--- config.mk ---
export PLATFORM = ihp-sg13g2
export DESIGN_NAME = alu_arbiter
export DESIGN_NICKNAME = d
export VERILOG_FILES = /design/src/rtl/alu_arbiter.sv
export SDC_FILE = /design/constraint.sdc
export NUM_CORES = 1
export LEC_CHECK = 0
export ABC_AREA = 1
export BUFFER_PORTS_ARGS = -buffer_cell sg13g2_buf_2
export CORE_MARGIN = 20
export CORE_UTILIZATION = 55
export CTS_BUF_LIST = sg13g2_buf_8
export DETAILED_ROUTE_END_ITERATION = 10
export HOLD_SLACK_MARGIN = 0.02
export PLACE_DENSITY = 0.88
export SLEW_MARGIN = 5
export SYNTH_ARGS = -nofsm -noshare
export SYNTH_HDL_FRONTEND = slang
export SYNTH_SLANG_ARGS = --single-unit
--- constraint.sdc ---
create_clock -name clk -period 2.74 [get_ports clk]
set_input_delay 0.548 -clock clk [delete_from_list [all_inputs] [get_ports clk]]
set_output_delay 0.548 -clock clk [all_outputs]
set_load 0.02 [all_outputs]
--- src/rtl/alu_arbiter.sv ---
// alu_arbiter
// Shares one registered ALU (AND/OR/XOR/ADD) between four requesters.
// While idle it picks a requester round-robin, latches that requester's
// opcode and operands, runs the operation for ALU_LAT cycles, and then
// returns the result together with the winner's index.
//
// Ports:
//   clk      rising-edge clock
//   reset    synchronous active-high reset
//   req      per-requester request (level)
//   op_bus   2-bit opcode per requester, op_bus[2i+1:2i] for requester i
//   a_bus    operand A per requester, WIDTH bits per slot
//   b_bus    operand B per requester, WIDTH bits per slot
//   gnt      one-hot grant, one-cycle pulse in the first EXEC cycle
//   busy     high while the sequencer is not IDLE
//   done     one-cycle result-valid pulse
//   done_id  index of the requester that owns result
//   result   ALU result, held until the next done
//   carry    carry-out of ADD, 0 for logic ops
//
// state | meaning
// IDLE  | sampling req, waiting for a requester
// EXEC  | operation in flight, execute counter running down
// DONE  | result valid, done asserted for this cycle
module alu_arbiter #(
    parameter int WIDTH   = 8,
    parameter int ALU_LAT = 1
) (
    input  logic               clk,
    input  logic               reset,
    input  logic [3:0]         req,
    input  logic [7:0]         op_bus,
    input  logic [4*WIDTH-1:0] a_bus,
    input  logic [4*WIDTH-1:0] b_bus,
    output logic [3:0]         gnt,
    output logic               busy,
    output logic               done,
    output logic [1:0]         done_id,
    output logic [WIDTH-1:0]   result,
    output logic               carry
);

    typedef enum logic [1:0] {
        IDLE = 2'd0,
        EXEC = 2'd1,
        DONE = 2'd2
    } state_t;

    state_t             state_q, state_d;
    logic [3:0]         cnt_q, cnt_d;
    logic [1:0]         ptr_q, ptr_d;
    logic [1:0]         win_q, win_d;
    logic [1:0]         op_q, op_d;
    logic [WIDTH-1:0]   a_q, a_d;
    logic [WIDTH-1:0]   b_q, b_d;
    logic [3:0]         gnt_q, gnt_d;
    logic               busy_q, busy_d;
    logic               done_q, done_d;
    logic [1:0]         done_id_q, done_id_d;
    logic [WIDTH-1:0]   result_q, result_d;
    logic               carry_q, carry_d;

    logic               pick_valid;
    logic [1:0]         pick_idx;
    logic [WIDTH:0]     alu_out;

    // Round-robin pick: search ptr+1, ptr+2, ptr+3, ptr. The loop walks
    // from lowest to highest priority so the last hit is the winner.
    always_comb begin
        pick_valid = 1'b0;
        pick_idx   = ptr_q;
        for (int k = 4; k >= 1; k--) begin
            if (req[ptr_q + 2'(k)]) begin
                pick_valid = 1'b1;
                pick_idx   = ptr_q + 2'(k);
            end
        end
    end

    // Extra top bit carries the ADD carry-out; logic ops leave it 0.
    always_comb begin
        alu_out = '0;
        case (op_q)
            2'b00:   alu_out = {1'b0, a_q & b_q};
            2'b01:   alu_out = {1'b0, a_q | b_q};
            2'b10:   alu_out = {1'b0, a_q ^ b_q};
            default: alu_out = {1'b0, a_q} + {1'b0, b_q};
        endcase
    end

    always_comb begin
        state_d   = state_q;
        cnt_d     = cnt_q;
        ptr_d     = ptr_q;
        win_d     = win_q;
        op_d      = op_q;
        a_d       = a_q;
        b_d       = b_q;
        gnt_d     = 4'b0000;
        done_d    = 1'b0;
        done_id_d = done_id_q;
        result_d  = result_q;
        carry_d   = carry_q;

        case (state_q)
            IDLE: begin
                if (pick_valid) begin
                    win_d   = pick_idx;
                    op_d    = op_bus[2*pick_idx +: 2];
                    a_d     = a_bus[WIDTH*pick_idx +: WIDTH];
                    b_d     = b_bus[WIDTH*pick_idx +: WIDTH];
                    cnt_d   = 4'(ALU_LAT - 1);
                    gnt_d   = 4'b0001 << pick_idx;
                    state_d = EXEC;
                end
            end
            EXEC: begin
                if (cnt_q != 4'd0) begin
                    cnt_d = cnt_q - 4'd1;
                end else begin
                    result_d  = alu_out[WIDTH-1:0];
                    carry_d   = alu_out[WIDTH];
                    done_id_d = win_q;
                    ptr_d     = win_q;
                    done_d    = 1'b1;
                    state_d   = DONE;
                end
            end
            DONE: begin
                state_d = IDLE;
            end
            default: begin
                state_d = IDLE;
            end
        endcase

        busy_d = (state_d != IDLE);
    end

    always_ff @(posedge clk) begin
        if (reset) begin
            state_q   <= IDLE;
            cnt_q     <= '0;
            ptr_q     <= 2'd3;
            win_q     <= '0;
            op_q      <= '0;
            a_q       <= '0;
            b_q       <= '0;
            gnt_q     <= '0;
            busy_q    <= 1'b0;
            done_q    <= 1'b0;
            done_id_q <= '0;
            result_q  <= '0;
            carry_q   <= 1'b0;
        end else begin
            state_q   <= state_d;
            cnt_q     <= cnt_d;
            ptr_q     <= ptr_d;
            win_q     <= win_d;
            op_q      <= op_d;
            a_q       <= a_d;
            b_q       <= b_d;
            gnt_q     <= gnt_d;
            busy_q    <= busy_d;
            done_q    <= done_d;
            done_id_q <= done_id_d;
            result_q  <= result_d;
            carry_q   <= carry_d;
        end
    end

    assign gnt     = gnt_q;
    assign busy    = busy_q;
    assign done    = done_q;
    assign done_id = done_id_q;
    assign result  = result_q;
    assign carry   = carry_q;

endmodule

==> results.sh <==
export IMPL_layout_setup_ws_ps=674.7
export IMPL_yosysTopAreaCell="dfrbpq_1"
export IMPL_die_h_um=138.4
export IMPL_drv_cap=0
export IMPL_cts_buffers=9
export IMPL_metal2_length_um=5793
export IMPL_fp_row_count=25
export IMPL_required_ps=2790
export IMPL_fmax_mhz=484.2
export IMPL_taps=0
export IMPL_worstPathArrival_ps=2110
export IMPL_cts_buffer_depth=2
export IMPL_finalHoldWorstSlack_ps=285.2
export IMPL_cts_resized=0
export IMPL_seq_area_um2=2205
export IMPL_fp_dieW_um=138.4
export IMPL_start_kind="flop"
export IMPL_ys_seq_area_share_pct=41.39
export IMPL_cts_root_buf="buf_8"
export IMPL_routed_wl_um=11880
export IMPL_netlist_area_leader_share_pct=41.39
export IMPL_synth_flop_cell="dfrbpq_1"
export IMPL_ys_seq_elements=45
export IMPL_final_nets=638
export IMPL_design_core_area_um2=9253
export IMPL_route_detailed_drc=0
export IMPL_antenna_found_initial=0
export IMPL_skew_ps=1.980
export IMPL_synthCells=401
export IMPL_status="finished, final reports clean"
export IMPL_cts_max_level=3
export IMPL_gr_max_usage_layer="Metal2"
export IMPL_gr_usage_metal3_pct=13.79
export IMPL_wl_metal4_um=410
export IMPL_crit_type="flop to flop"
export IMPL_cts_setup_buffers=0
export IMPL_io_buffers=94
export IMPL_die_area_um2=19160
export IMPL_multi_input_area_um2=2482
export IMPL_synth_area_per_cell_um2=13.28
export IMPL_grt_max_degree=9
export IMPL_cpMostUsedCell="buf_1"
export IMPL_yosys_top_cells_area="dfrbpq_1, a21oi_1, o21ai_1"
export IMPL_relSlewSlack_pct=86.15
export IMPL_end_kind="flop"
export IMPL_min_period_over_period_pct=75.38
export IMPL_nFillCells=446
export IMPL_post_route_min_period_ps=2065
export IMPL_crit_chain="buf_1, buf_1, xnor2_1, nand2_1, o21ai_1, nand3_1, a21o_1, nand2_2, buf_1, buf_1, buf_1, nand2_1, o21ai_1, a22oi_1, a21oi_1"
export IMPL_hold_class="flop to flop"
export IMPL_drv_fanout=0
export IMPL_gp_congestion=0.6250
export IMPL_clock_sinks=45
export IMPL_first_iter_violations=220
export IMPL_ant_nets=0
export IMPL_dp_hpwl_um=9936
export IMPL_cts_tree="done"
export IMPL_path_max_fanout=8
export IMPL_area_delta_synth_final_pct=25.44
export IMPL_rsz0062_at_grt="no"
export IMPL_route_metal3_wl_um=5671
export IMPL_hold_buffers=0
export IMPL_grt_pass1_vias=3081
export IMPL_grt_util_all_layers_pct=8.499
export IMPL_cpPeakStageDelay_ps=180
export IMPL_firstDrtPassIters=4
export IMPL_start_util_pct=57.57
export IMPL_metal2_usage_pct=21.09
export IMPL_slew_violations=0
export IMPL_ys_warn_count=1
export IMPL_ios=95
export IMPL_grt_pass1_wl_um=18690
export IMPL_drive_above_1_share_pct=21.03
export IMPL_worst_slew_pin_slew_ps=347.2
export IMPL_hold_violations=0
export IMPL_place_ws_ps=613.9
export IMPL_tns_ps=0
export IMPL_grt_ovfl_total=0
export IMPL_grt_use_metal4_pct=0
export IMPL_setup_viol=0
export IMPL_clk_pin_slew_ps=30
export IMPL_slowest_stage="dfrbpq_1"
export IMPL_ys_types=29
export IMPL_clk_insertion_delay_late_ps=170
export IMPL_yosysMostFrequentCell="a21oi_1"
export IMPL_diodes=0
export IMPL_wl_per_cell_um=21.17
export IMPL_vias=3109
export IMPL_vias_per_cell=5.542
export IMPL_syn_area_um2=5327
export IMPL_synth_common_cells="a21oi_1, inv_1, o21ai_1"
[metrics by stage]
stage | cells | util (%) | area, um^2
2_1_floorplan | 445 | - | 5646
3_3_place_gp | 549 | 69.75 | 6454
3_5_place_dp | 549 | 69.75 | 6454
4_1_cts | 561 | 72.22 | 6682
5_1_grt | 561 | 72.22 | 6682
6_report | 561 | 72.22 | 6682
[path summary, 6_finish.rpt]
| kind | start | to | slack (ps) | cells past startpoint |
|---|---|---|---|---|
| max | ptr_q[0] | b_q[1] | 670 | 15 |
| min reg2reg | cnt_q[3] | cnt_q[3] | 290 | 2 |
| min | cnt_q[3] | cnt_q[3] | 290 | 2 |
| max reg2reg | ptr_q[0] | b_q[1] | 670 | 15 |
[cell type report]
cell class                 instances  share of cell area [%]
clock buffer                       9                   3.177
clock inverter                     3                  0.2444
inverter                          64                   5.295
multi-input combinational        269                   37.14
sequential                        45                   32.99
tie                               45                   4.887
timing repair buffer             126                   16.26
[placed cells by master (no fill, tap or decap), drive strengths merged, types with 10 or more instances in the layout]
cell type / Yosys / layout
a21oi: 65 / 65
nand3: 10 / 10
dfrbpq: 45 / 45
buf: 21 / 135
nand2b: 18 / 18
nor2: 19 / 19
o21ai: 56 / 56
a22oi: 20 / 20
nand2: 56 / 56
inv: 64 / 67
tiehi: 1 / 45
[registers in the layout, summed over array words and instances (netlist names)]
register and count:
a_q 8, b_q 8, busy 1, carry 1
cnt_q 4, done 1, done_id 2, gnt 4
op_q 2, ptr_q 2, result 8, state_q 2
win_q 2
[layer usage]
metal   vias up  share of wire [%]
Metal5        -                  0
Metal4        0                3.5
Metal3       87                 48
Metal2     1374                 49
Metal1     1648                  -
[cell families (layout without fill, tap and decap cells)]
logic type	after synthesis	count (layout)	synth area share [%]
AO/OA/AOI/OAI	148	148	26.66
XOR/XNOR	8	8	2.180
buffers and inverters	86	202	11.89
flip-flops	45	45	41.39
other	1	45	0.1363
AND/OR/NAND/NOR	113	113	17.75
[worst max-delay path, delay by kind of cell (launching register included)]
kind / cells / cell delay, ps
buf+inv: 5 / 810
flops: 1 / 180
compound gates: 5 / 410
xor+xnor: 1 / 170
simple gates: 4 / 390
Power is not shown: default switching activity piles up to over one toggle a cycle in this logic, so the estimate is an artifact.
